## src/rtl/alu_arbiter_if.sv

```systemverilog
// alu_arbiter_if: requester and ALU bus of the two-port ALU arbiter.
// master = environment (requesters + ALU), slave = arbiter.
interface alu_arbiter_if;
  logic       on;
  logic       req0;
  logic       req1;
  logic [6:0] op0;
  logic [6:0] op1;
  logic [7:0] a0;
  logic [7:0] b0;
  logic [7:0] a1;
  logic [7:0] b1;
  logic       gnt0;
  logic       gnt1;
  logic       done0;
  logic       done1;
  logic [7:0] result;
  logic       err;
  logic       busy;
  logic [2:0] alu_in_sel;
  logic [7:0] alu_num1;
  logic [7:0] alu_num2;
  logic [6:0] alu_out_sel;
  logic [7:0] alu_out;
  logic [1:0] state;

  modport master (
    output on, req0, req1,
    output op0, op1, a0, b0, a1, b1,
    output alu_out,
    input  gnt0, gnt1, done0, done1,
    input  result, err, busy, state,
    input  alu_in_sel, alu_num1,
    input  alu_num2, alu_out_sel
  );

  modport slave (
    input  on, req0, req1,
    input  op0, op1, a0, b0, a1, b1,
    input  alu_out,
    output gnt0, gnt1, done0, done1,
    output result, err, busy, state,
    output alu_in_sel, alu_num1,
    output alu_num2, alu_out_sel
  );
endinterface

```

## src/rtl/alu_arbiter.sv

```systemverilog
// alu_arbiter: round-robin arbiter sharing one ALU between two requesters.
// Ports: clk, rst (async active-low), bus (alu_arbiter_if.slave).
module alu_arbiter #(
  parameter int unsigned EXEC_CYCLES = 1
) (
  input  logic         clk,
  input  logic         rst,
  alu_arbiter_if.slave bus
);

  typedef enum logic [1:0] {
    IDLE = 2'b00,
    LOAD = 2'b01,
    EXEC = 2'b10,
    RESP = 2'b11
  } st_t;

  st_t        st;
  st_t        st_nx;
  logic [3:0] cnt;
  logic [6:0] op_q;
  logic [7:0] a_q;
  logic [7:0] b_q;
  logic [7:0] res_q;
  logic       id_q;
  logic       err_q;
  logic       last_q;

  logic       accept;
  logic       pick1;
  logic [6:0] op_w;
  logic [7:0] a_w;
  logic [7:0] b_w;
  logic       op_ok;

  // last_q is the id served last; reset value 1 lets req0 win the first tie
  always_comb begin
    accept = bus.on & (bus.req0 | bus.req1);
    pick1  = bus.req1 & (~bus.req0 | ~last_q);
    op_w   = pick1 ? bus.op1 : bus.op0;
    a_w    = pick1 ? bus.a1 : bus.a0;
    b_w    = pick1 ? bus.b1 : bus.b0;
    op_ok  = (op_w != 7'd0) &&
             ((op_w & (op_w - 7'd1)) == 7'd0);
  end

  always_ff @(posedge clk or negedge rst) begin
    if (!rst) begin
      st <= IDLE;
    end else begin
      st <= st_nx;
    end
  end

  always_comb begin
    st_nx = st;
    unique case (st)
      IDLE: begin
        if (accept) st_nx = op_ok ? LOAD : RESP;
      end
      LOAD: st_nx = EXEC;
      EXEC: begin
        if (cnt <= 4'd1) st_nx = RESP;
      end
      RESP: st_nx = IDLE;
      default: st_nx = IDLE;
    endcase
  end

  always_ff @(posedge clk or negedge rst) begin
    if (!rst) begin
      cnt    <= 4'd0;
      op_q   <= 7'd0;
      a_q    <= 8'd0;
      b_q    <= 8'd0;
      res_q  <= 8'd0;
      id_q   <= 1'b0;
      err_q  <= 1'b0;
      last_q <= 1'b1;
    end else begin
      unique case (st)
        IDLE: begin
          if (accept) begin
            id_q  <= pick1;
            op_q  <= op_w;
            err_q <= ~op_ok;
            // operands only move on a real LOAD
            if (op_ok) begin
              a_q <= a_w;
              b_q <= b_w;
            end else begin
              res_q <= 8'd0;
            end
          end
        end
        LOAD: cnt <= 4'(EXEC_CYCLES);
        EXEC: begin
          cnt <= cnt - 4'd1;
          if (cnt <= 4'd1) res_q <= bus.alu_out;
        end
        RESP: last_q <= id_q;
        default: ;
      endcase
    end
  end

  always_comb begin
    bus.gnt0        = 1'b0;
    bus.gnt1        = 1'b0;
    bus.done0       = 1'b0;
    bus.done1       = 1'b0;
    bus.err         = 1'b0;
    bus.alu_in_sel  = 3'b000;
    bus.alu_out_sel = 7'd0;
    bus.busy        = (st != IDLE);
    bus.state       = st;
    bus.result      = res_q;
    bus.alu_num1    = a_q;
    bus.alu_num2    = b_q;
    unique case (st)
      LOAD: begin
        bus.alu_in_sel = 3'b010;
        bus.gnt0       = ~id_q;
        bus.gnt1       = id_q;
      end
      EXEC: begin
        bus.alu_in_sel  = 3'b100;
        bus.alu_out_sel = op_q;
      end
      RESP: begin
        bus.done0 = ~id_q;
        bus.done1 = id_q;
        bus.err   = err_q;
        // rejected ops never pass LOAD, so grant here
        bus.gnt0  = err_q & ~id_q;
        bus.gnt1  = err_q & id_q;
      end
      default: ;
    endcase
  end

endmodule
```

## src/flat_wrapper.sv

```systemverilog
// flat-port wrapper written by rule: the top's interface ports become plain ports
module alu_arbiter_flat 
#(
  parameter int unsigned EXEC_CYCLES = 1
)
  (clk, rst, bus_on, bus_req0, bus_req1, bus_op0, bus_op1, bus_a0, bus_b0, bus_a1, bus_b1, bus_alu_out, bus_gnt0, bus_gnt1, bus_done0, bus_done1, bus_result, bus_err, bus_busy, bus_state, bus_alu_in_sel, bus_alu_num1, bus_alu_num2, bus_alu_out_sel);
  alu_arbiter_if bus_i ();
  input  logic clk;
  input  logic rst;
  input wire logic [$bits(bus_i.on)-1:0] bus_on;
  input wire logic [$bits(bus_i.req0)-1:0] bus_req0;
  input wire logic [$bits(bus_i.req1)-1:0] bus_req1;
  input wire logic [$bits(bus_i.op0)-1:0] bus_op0;
  input wire logic [$bits(bus_i.op1)-1:0] bus_op1;
  input wire logic [$bits(bus_i.a0)-1:0] bus_a0;
  input wire logic [$bits(bus_i.b0)-1:0] bus_b0;
  input wire logic [$bits(bus_i.a1)-1:0] bus_a1;
  input wire logic [$bits(bus_i.b1)-1:0] bus_b1;
  input wire logic [$bits(bus_i.alu_out)-1:0] bus_alu_out;
  output wire logic [$bits(bus_i.gnt0)-1:0] bus_gnt0;
  output wire logic [$bits(bus_i.gnt1)-1:0] bus_gnt1;
  output wire logic [$bits(bus_i.done0)-1:0] bus_done0;
  output wire logic [$bits(bus_i.done1)-1:0] bus_done1;
  output wire logic [$bits(bus_i.result)-1:0] bus_result;
  output wire logic [$bits(bus_i.err)-1:0] bus_err;
  output wire logic [$bits(bus_i.busy)-1:0] bus_busy;
  output wire logic [$bits(bus_i.state)-1:0] bus_state;
  output wire logic [$bits(bus_i.alu_in_sel)-1:0] bus_alu_in_sel;
  output wire logic [$bits(bus_i.alu_num1)-1:0] bus_alu_num1;
  output wire logic [$bits(bus_i.alu_num2)-1:0] bus_alu_num2;
  output wire logic [$bits(bus_i.alu_out_sel)-1:0] bus_alu_out_sel;
  assign bus_i.on = bus_on;
  assign bus_i.req0 = bus_req0;
  assign bus_i.req1 = bus_req1;
  assign bus_i.op0 = bus_op0;
  assign bus_i.op1 = bus_op1;
  assign bus_i.a0 = bus_a0;
  assign bus_i.b0 = bus_b0;
  assign bus_i.a1 = bus_a1;
  assign bus_i.b1 = bus_b1;
  assign bus_i.alu_out = bus_alu_out;
  assign bus_gnt0 = bus_i.gnt0;
  assign bus_gnt1 = bus_i.gnt1;
  assign bus_done0 = bus_i.done0;
  assign bus_done1 = bus_i.done1;
  assign bus_result = bus_i.result;
  assign bus_err = bus_i.err;
  assign bus_busy = bus_i.busy;
  assign bus_state = bus_i.state;
  assign bus_alu_in_sel = bus_i.alu_in_sel;
  assign bus_alu_num1 = bus_i.alu_num1;
  assign bus_alu_num2 = bus_i.alu_num2;
  assign bus_alu_out_sel = bus_i.alu_out_sel;
  alu_arbiter #(.EXEC_CYCLES(EXEC_CYCLES)) u_core (.clk(clk), .rst(rst), .bus(bus_i));
endmodule
```

## config.mk

```make
export PLATFORM = ihp-sg13g2
export DESIGN_NAME = alu_arbiter_flat
export DESIGN_NICKNAME = d
export VERILOG_FILES = /design/src/rtl/alu_arbiter_if.sv /design/src/rtl/alu_arbiter.sv /design/src/flat_wrapper.sv
export SDC_FILE = /design/constraint.sdc
export NUM_CORES = 1
export LEC_CHECK = 0
export ABC_CLOCK_PERIOD_IN_PS = 1200
export BUFFER_PORTS_ARGS = -buffer_cell sg13g2_buf_2
export CAP_MARGIN = 20
export CORE_MARGIN = 18
export CORE_UTILIZATION = 45
export DETAILED_ROUTE_END_ITERATION = 16
export PLACE_DENSITY = 0.79
export SYNTH_ARGS = -nofsm -noshare
export SYNTH_HDL_FRONTEND = slang
export SYNTH_SLANG_ARGS = --single-unit
```

## constraint.sdc

```tcl
create_clock -name clk -period 1.2 [get_ports clk]
set_input_delay 0.06 -clock clk [delete_from_list [all_inputs] [get_ports clk]]
set_output_delay 0.06 -clock clk [all_outputs]
set_load 0.1 [all_outputs]
```

==> flow_summary.ini, run 1 <==
[critical_path]
critPathKind = flip-flop to flip-flop
crit_arrival_ns = 1.22
reg2reg_to = u_core.bus.alu_num2[6]
rrSetupSlack_ns = 0.08
required_ns = 1.30
cp-start-kind = flip-flop
worstPathMaxFanout = 3
crit_chain = nand2b_2 -> a221oi_1 -> a22oi_1 -> nand4_1 -> nand2_2 -> buf_2 -> mux2_1
cpPeakStageDelay_ns = 0.20
r2r_cells = 7
startpoint = u_core.last_q
r2r-start = u_core.last_q
cp_slowest_cell = dfrbpq_2
end_kind = flip-flop
crit_end = u_core.bus.alu_num2[6]

[die]
start_util = 0.468
ios = 101
die_y_um = 130
dieWidth_um = 130
rows = 24
core_area_um2 = 8450
fp.dieArea_um2 = 16800
tap_cells = 0

[placed_design]
io_buffers = 99
dp_cells = 320
hpwl_um = 7330
pre_cts_ws_ns = 0.00324
place_congestion = 0.526

[synth]
synthDistinctLibCells = 31
synth.most_common_cell = mux2_1
synth_common_cells = 47 x mux2_1, 40 x dfrbpq_1, 20 x o21ai_1
synth_seq_area_share = 0.496
synth_top_area_share = 0.496
syn_avg_cell_area_um2 = 18.6
syn_area_um2 = 3950
ys.flop_type = dfrbpq_1
syn_nets = 272
ys_warn_count = 1
ys_seq_elements = 40
synthCells = 213
synth_largest_area_cell = dfrbpq_1
synthTopCellsByArea = dfrbpq_1 50%, mux2_1 22%, o21ai_1 4.6%

[drt]
wire_per_inst_um = 26.3
wl_metal3_um = 3460
drc = 0
firstDrtPassIters = 4
drtIter0Drc = 137
via_per_inst = 5.56
wl_metal4_um = 142
top_layer = Metal4
metal2Wirelength_um = 5490
num_vias = 1925
drt_wl_total_um = 9090
ant_nets = 0

[cells_and_area]
diodes = 0
drive_gt1_frac = 0.442
synthToLayoutAreaGrowth_pct = 42.0
stdcell_count = 346
final_nets = 401

[global_routing]
antenna_found_initial = 0
grt_pass1_vias = 2004
grt_overflow = 0
grt_pass1_wl_um = 13900
grt_max_degree = 9
grt_usage = 0.0738

[clocking]
clk_pin_slew_ns = 0.04
cts_tree = built
cts_buffers = 9
cts.sinks = 40
cts.root.buffer_cell = buf_4
clk_latency_ns = 0.22
clockBufferDepth = 2
cts_max_level = 3

[pwr]
p_total_mw = 7.42
ir_worst_vdd_uv = 8340
power_density_nw_per_um2 = 1320
p_leak_nw = 227

[sta]
tightest_slew_ns = 0.237
min_period_over_period = 0.933
maxSlewHeadroom = 0.905
worst_slack_ns = 0.0802
drv_slew = 0
hold_violations = 0
drv_fanout = 0
fin_crit_ns = 1.12
rsz0062_at_grt = true
setup_viol = 0
worst_clock_skew_ns = 0.00466
timing.fmax_mhz = 893

[flow_run]
drv_cap = 0

[run_status]
status = finished, final reports clean

[hold_path]
min_path_type = input port to asynchronous set/reset pin
cell usage in the layout (no fill, tap or decap), drive strengths merged, types with 5 or more instances in the layout:
| cell type | n |
|---|---|
| o21ai | 20 |
| nand2b | 6 |
| inv | 15 |
| nand2 | 16 |
| dlygate4sd3 | 8 |
| dfrbpq | 40 |
| nor3 | 6 |
| a21oi | 7 |
| nor2b | 5 |
| buf | 134 |
| and2 | 13 |
| mux2 | 47 |
| nor2 | 10 |
per-layer routing:
| layer | vias to the layer above | track usage |
|---|---|---|
| Metal1 | 1021 | - |
| Metal2 | 866 | 0.209 |
| Metal3 | 38 | 0.101 |
| Metal4 | 0 | 0 |
| Metal5 | - | 0 |
per-stage QoR:
stage | cell area (um^2) | TNS (ns) | hold WS, ns | utilization
4_1_cts | 5460 | 0 | 0.00107 | 0.647
5_1_grt | 5610 | -0.232 | 0.0778 | 0.664
3_5_place_dp | 5220 | 0 | 0.225 | 0.618
3_3_place_gp | 5220 | 0 | 0.225 | 0.618
6_report | 5610 | 0 | 0.0891 | 0.664
2_1_floorplan | 4080 | -5.74 | 0.153 | -
flip-flops by register name, indices dropped and copies added, names as in the netlist:
register / count
u_core.bus.alu_num1: 8
u_core.bus.alu_num2: 8
u_core.err_q: 1
u_core.last_q: 1
u_core.bus.result: 8
u_core.bus.state: 2
u_core.id_q: 1
u_core.op_q: 7
u_core.cnt: 4
report_power, final:
| group | total (mW) | switching (mW) | internal, mW |
|---|---|---|---|
| Sequential | 2.83 | 0.230 | 2.60 |
| Combinational | 3.94 | 2.61 | 1.34 |
| Clock | 0.645 | 0.314 | 0.331 |
| Total | 7.42 | 3.15 | 4.27 |
logic make-up (layout without fill, tap and decap cells):
| family | Yosys count | in the layout | share of synthesized area |
|---|---|---|---|
| flops | 40 | 40 | 0.496 |
| xor+xnor | 4 | 4 | 0.0147 |
| buf+inv | 24 | 157 | 0.0441 |
| simple gates | 66 | 66 | 0.152 |
| other cells | 1 | 1 | 0.00184 |
| mux | 47 | 47 | 0.216 |
| compound gates | 31 | 31 | 0.0757 |
worst min-delay path by stage:
stage / end / cells after the start / slack, ns / start
2_1_floorplan: u_core.bus.result[0] / 2 / 0.15 / bus_alu_out[0]
6_report: u_core.bus.state[0] / 1 / 0.09 / rst
4_1_cts: u_core.bus.result[0] / 3 / 0.001 / bus_alu_out[0]
3_5_place_dp: u_core.bus.result[5] / 3 / 0.22 / bus_alu_out[5]
5_1_grt: u_core.cnt[0] / 1 / 0.08 / rst
3_3_place_gp: u_core.bus.result[5] / 3 / 0.23 / bus_alu_out[5]
what timing repair did:
item,in CTS,in global routing
setup endpoints to repair,0,25
setup buffers,0,3
hold buffers,4,4
endpoints found under the hold margin,4,4
gates resized for setup,0,9
worst max-delay path: cells and delay by family (launching register included):
family	cells	cell delay, ns
muxes	1	0.16
buffers and inverters	1	0.11
DFF	1	0.20
and+or+nand+nor	3	0.37
AOI/OAI and AO/OA	2	0.17
cell type report:
class                   instances  area [um^2]
clock buffers                  15          174
fillers                       405         2840
inverters                      15         99.8
multi-input cells             148         1880
flip-flops and latches         40         1970
tie cells                       1         7.26
repair buffers                127         1480
Note: power is estimated with default switching activity, not from simulation.
==> run 2, diff against run 1 <==
Settings changed: CORE_ASPECT_RATIO set to 0.6, PLACE_DENSITY 0.79 to 0.78.
==> run 2 against run 1 <==
Net effect:
- via count fell by 0.73%
- sequential power about the same
- critical path depth unchanged
- total power fell by 5.1%
- sequential share of layout area increased by 1.3 points
- critical path type unchanged
- largest cell class unchanged
==> flow_summary.ini, run 2 (synthesized netlist as in run 1, its figures left out) <==
[critical_path]
cpPeakStageDelay_ns = 0.19
r2r_cells = 7
cp_slowest_cell = dfrbpq_2
worstPathMaxFanout = 7
required_ns = 1.31
cp-start-kind = flip-flop
critPathKind = flip-flop to flip-flop
crit_chain = nand2b_2 -> a221oi_1 -> a22oi_1 -> nand4_1 -> nand2_2 -> buf_8 -> mux2_1
rrSetupSlack_ns = 0.03
crit_arrival_ns = 1.27
end_kind = flip-flop
r2r-start = u_core.last_q
reg2reg_to = u_core.bus.alu_num1[3]

[clocking]
cts_tree = built
cts.root.buffer_cell = buf_4
clockBufferDepth = 2
clk_latency_ns = 0.22
cts_buffers = 9
cts.sinks = 40
cts_max_level = 3
clk_pin_slew_ns = 0.04

[pwr]
p_total_mw = 7.04
seqPwrFrac = 0.402
p_leak_nw = 216
combPwrFrac = 0.509
ir_worst_vdd_uv = 12800
pwr-share-clk = 0.090
p_sw_frac = 0.437
switchingPower_mw = 3.08
power_density_nw_per_um2 = 1300
cellInternalPower_mw = 3.96

[cells_and_area]
multi_input_area_um2 = 1880
final_nets = 404
diodes = 0
final_common_cell = buf_2
mostFrequentLayoutCells = 101 x buf_2, 47 x mux2_1, 37 x dfrbpq_1, 20 x o21ai_1, 19 x buf_1
n_fill_cell = 403
synthToLayoutAreaGrowth_pct = 37.1
drive_gt1_frac = 0.436
stdcell_count = 349
regArea_um2 = 1970

[global_routing]
grt_usage = 0.0716
grt_pass1_wl_um = 13700
antenna_found_initial = 0
grt_pass1_vias = 2121
grt_overflow = 0
grt_max_degree = 9

[drt]
ant_nets = 0
wire_per_inst_um = 25.9
via_per_inst = 5.48
drtIter0Drc = 77
firstDrtPassIters = 4
drc = 0
drt_wl_total_um = 9020
num_vias = 1911

[sta]
worst_clock_skew_ns = 0.00368
timing.fmax_mhz = 858
drv_slew = 0
setup_viol = 0
rsz0062_at_grt = true
hold_violations = 0
min_period_over_period = 0.972
whs_ns = 0.0851
maxSlewHeadroom = 0.900
drv_fanout = 0
worst_slack_ns = 0.0340
tightest_slew_ns = 0.251
fin_crit_ns = 1.17
fin_tns_setup_ns = 0

[die]
fp.dieArea_um2 = 17000
die_y_um = 109
start_util = 0.482
ios = 101
dieWidth_um = 157
rows = 18
core_area_um2 = 8200
tap_cells = 0

[placed_design]
place_congestion = 0.577
pre_cts_ws_ns = 0.00450
io_buffers = 99
dp_cells = 322
hpwl_um = 7200

[hold_path]
min_path_type = input port to asynchronous set/reset pin

[flow_run]
drv_cap = 0

[run_status]
status = finished, final reports clean
## run 2: layout make-up
cell class / count / area share
tie: 1 / 0.00134
inverter: 15 / 0.0184
clock buffer: 15 / 0.0322
multi-input combinational: 148 / 0.346
sequential: 40 / 0.363
timing repair buffer: 130 / 0.239
## run 2: repair_timing
action,4_1_cts,5_1_grt
resized for setup,5,8
setup buffers,0,4
hold buffers,8,0
hold endpoints to repair,8,0
pin swaps,1,4
endpoints found under the setup margin,10,33
## run 2: how the worst max path moves through the flow
stage | end | slack (ns) | cells after the start | startpoint
finish | u_core.bus.alu_num1[3] | 0.03 | 7 | u_core.last_q
global route | u_core.bus.alu_num1[3] | -0.09 | 7 | u_core.last_q
CTS | bus_alu_out_sel[2] | 0.00007 | 5 | u_core.bus.state[1]
detailed placement | u_core.bus.alu_num1[6] | 0.005 | 7 | u_core.last_q
global placement | u_core.bus.alu_num2[1] | 0.05 | 7 | u_core.last_q
floorplan | u_core.bus.alu_num1[6] | -0.22 | 7 | u_core.bus.state[0]
## run 2: power groups by stage
| stage | Sequential [mW] | Combinational, mW | Clock (mW) |
|---|---|---|---|
| after global routing | 2.88 | 3.76 | 0.700 |
| after floorplan | 3.91 | 1.74 | 0 |
| after CTS | 2.84 | 3.50 | 0.645 |
| final | 2.83 | 3.58 | 0.632 |
| after global placement | 2.85 | 3.42 | 0 |
| after detailed placement | 2.85 | 3.45 | 0 |
## run 2: layer usage
layer / wire, um / vias up / GRT usage
Metal5: 0 / - / 0
Metal4: 67 / 0 / 0
Metal3: 4370 / 18 / 0.129
Metal2: 4580 / 867 / 0.160
Metal1: - / 1026 / -
## run 2: worst max-delay path: cells and delay by family (launching register included)
| kind | cells | cell delay, ns |
|---|---|---|
| simple gates | 3 | 0.40 |
| flops | 1 | 0.19 |
| compound gates | 2 | 0.18 |
| mux | 1 | 0.16 |
| buf+inv | 1 | 0.11 |
## run 2: stage by stage
stage	utilization	cell area, um^2
6_report	0.661	5420
5_1_grt	0.661	5420
4_1_cts	0.650	5330
3_5_place_dp	0.610	5000
3_3_place_gp	0.610	5000
2_1_floorplan	-	4080
==> run 3, diff against run 2 <==
--- a/constraint.sdc
+++ b/constraint.sdc
@@ -3,2 +3,2 @@
 set_output_delay 0.06 -clock clk [all_outputs]
-set_load 0.1 [all_outputs]
+set_load 0.05 [all_outputs]
==> run 3 against run 2 <==
Net effect:
- hold slack worse by 0.050 ns
- non-clock buffer count stayed put
- sequential cell count stayed put
- routed wire length is 1.4% lower
- count of clock-buffer cells in the layout stayed put
- via count is 1.5% lower
- worst setup slack worse by 0.012 ns
- largest power group is now registers
- highest routed layer unchanged
==> flow_summary.ini, run 3 (synthesized netlist as in run 1, its figures left out) <==
[clocking]
cts.root.buffer_cell = buf_4
cts_max_level = 3
cts_buffers = 9
clk_pin_slew_ns = 0.05
cts.sinks = 40
clk_latency_ns = 0.23
clockBufferDepth = 2
cts_tree = built

[drt]
drt_wl_total_um = 8900
num_vias = 1883
metal2Wirelength_um = 4600
ant_nets = 0
wl_metal4_um = 127
drtIter0Drc = 56
wire_per_inst_um = 25.5
firstDrtPassIters = 4
drc = 0
wl_metal3_um = 4170
via_per_inst = 5.40

[pwr]
switchingPower_mw = 2.09
combPwrFrac = 0.420
pwr-share-clk = 0.109
p_sw_frac = 0.350
seqPwrFrac = 0.472
p_total_mw = 5.97
cellInternalPower_mw = 3.88
ir_worst_vdd_uv = 10100
power_density_nw_per_um2 = 1120
p_leak_nw = 222

[placed_design]
dp_cells = 323
hpwl_um = 7130
io_buffers = 99
place_congestion = 0.572

[cells_and_area]
drive_gt1_frac = 0.393
stdcell_count = 349
final_common_cell = buf_2
mostFrequentLayoutCells = 108 x buf_2, 47 x mux2_1, 37 x dfrbpq_1, 20 x o21ai_1, 17 x buf_1
diodes = 0
final_nets = 404
synthToLayoutAreaGrowth_pct = 34.8
regArea_um2 = 1970
multi_input_area_um2 = 1830
n_fill_cell = 392

[critical_path]
required_ns = 1.31
worstPathMaxFanout = 3
startpoint = u_core.last_q
crit_arrival_ns = 1.29
critPathKind = flip-flop to flip-flop
end_kind = flip-flop
r2r-start = u_core.last_q
cp-start-kind = flip-flop

[sta]
rsz0062_at_grt = true
worst_clock_skew_ns = 0.00764
tightest_slew_ns = 0.235
fin_crit_ns = 1.18
maxSlewHeadroom = 0.906
min_period_over_period = 0.982
drv_fanout = 0
timing.fmax_mhz = 849
hold_violations = 0
drv_slew = 0
setup_viol = 0

[hold_path]
min_path_type = input port to asynchronous set/reset pin

[global_routing]
grt_max_degree = 9
antenna_found_initial = 0
grt_pass1_vias = 2017
grt_pass1_wl_um = 13400
grt_usage = 0.0706
grt_overflow = 0

[die]
start_util = 0.482
die_y_um = 109
dieWidth_um = 157
fp.dieArea_um2 = 17000
core_area_um2 = 8200
rows = 18
tap_cells = 0
ios = 101

[run_status]
status = finished, final reports clean

[flow_run]
drv_cap = 0
## run 3: power by group through the flow
| stage | sequential (mW) | clock (mW) | combinational [mW] |
|---|---|---|---|
| after global routing | 2.87 | 0.715 | 2.69 |
| final | 2.81 | 0.648 | 2.50 |
| after global placement | 2.83 | 0 | 2.40 |
| after detailed placement | 2.83 | 0 | 2.45 |
| after floorplan | 3.32 | 0 | 1.25 |
| after CTS | 2.82 | 0.658 | 2.48 |
## run 3: path summary, 6_finish.rpt
| check | end | slack [ns] | depth (start not counted) |
|---|---|---|---|
| max | u_core.bus.alu_num2[6] | 0.02 | 7 |
| min | u_core.bus.result[6] | 0.03 | 1 |
| max reg2reg | u_core.bus.alu_num2[6] | 0.02 | 7 |
| min reg2reg | u_core.bus.result[2] | 0.30 | 2 |
| max in group asynchronous | u_core.bus.alu_num2[4] | 0.73 | 3 |
| min in group clk | u_core.bus.alu_num1[1] | 0.11 | 3 |
## run 3: layer usage
layer,up-vias,GRT usage,part of all wire
Metal3,32,0.119,0.47
Metal1,1022,-,-
Metal2,829,0.168,0.52
Metal5,-,0,0
Metal4,0,0,0.014
## run 3: per-stage QoR
stage               utilization  hold slack, ns  setup TNS (ns)  instance area [um^2]  worst slack [ns]
finish                    0.650          0.0346               0                  5330            0.0221
global placement          0.604           0.220               0                  4950            0.0625
CTS                       0.641         0.00238               0                  5260           0.00595
detailed placement        0.604           0.226         -0.0229                  4950           -0.0104
floorplan                     -           0.156          -0.999                  3990           -0.0578
global route              0.650          0.0213          -0.544                  5330           -0.0404
## run 3: area by class of cell
type,count,area share
Sequential cell,40,0.369
Clock buffer,15,0.0327
Timing Repair Buffer,130,0.237
Inverter,15,0.0167
Multi-Input combinational cell,148,0.344
Tie cell,1,0.00136
## run 3: repair_timing
action                                 CTS  global route
resized for setup                        0             8
pin swaps                                1             6
endpoints found under the hold margin    7             1
hold buffers                             7             1
setup buffers                            2             1
setup endpoints to repair                7            33
## run 3: critical path: stages (launching register included)
cell and delay (ns):
dfrbpq_2 0.20, nand2b_2 0.10, a221oi_1 0.09, a22oi_1 0.09, nand4_1 0.16, nand2_2 0.13
buf_2 0.12, mux2_1 0.16
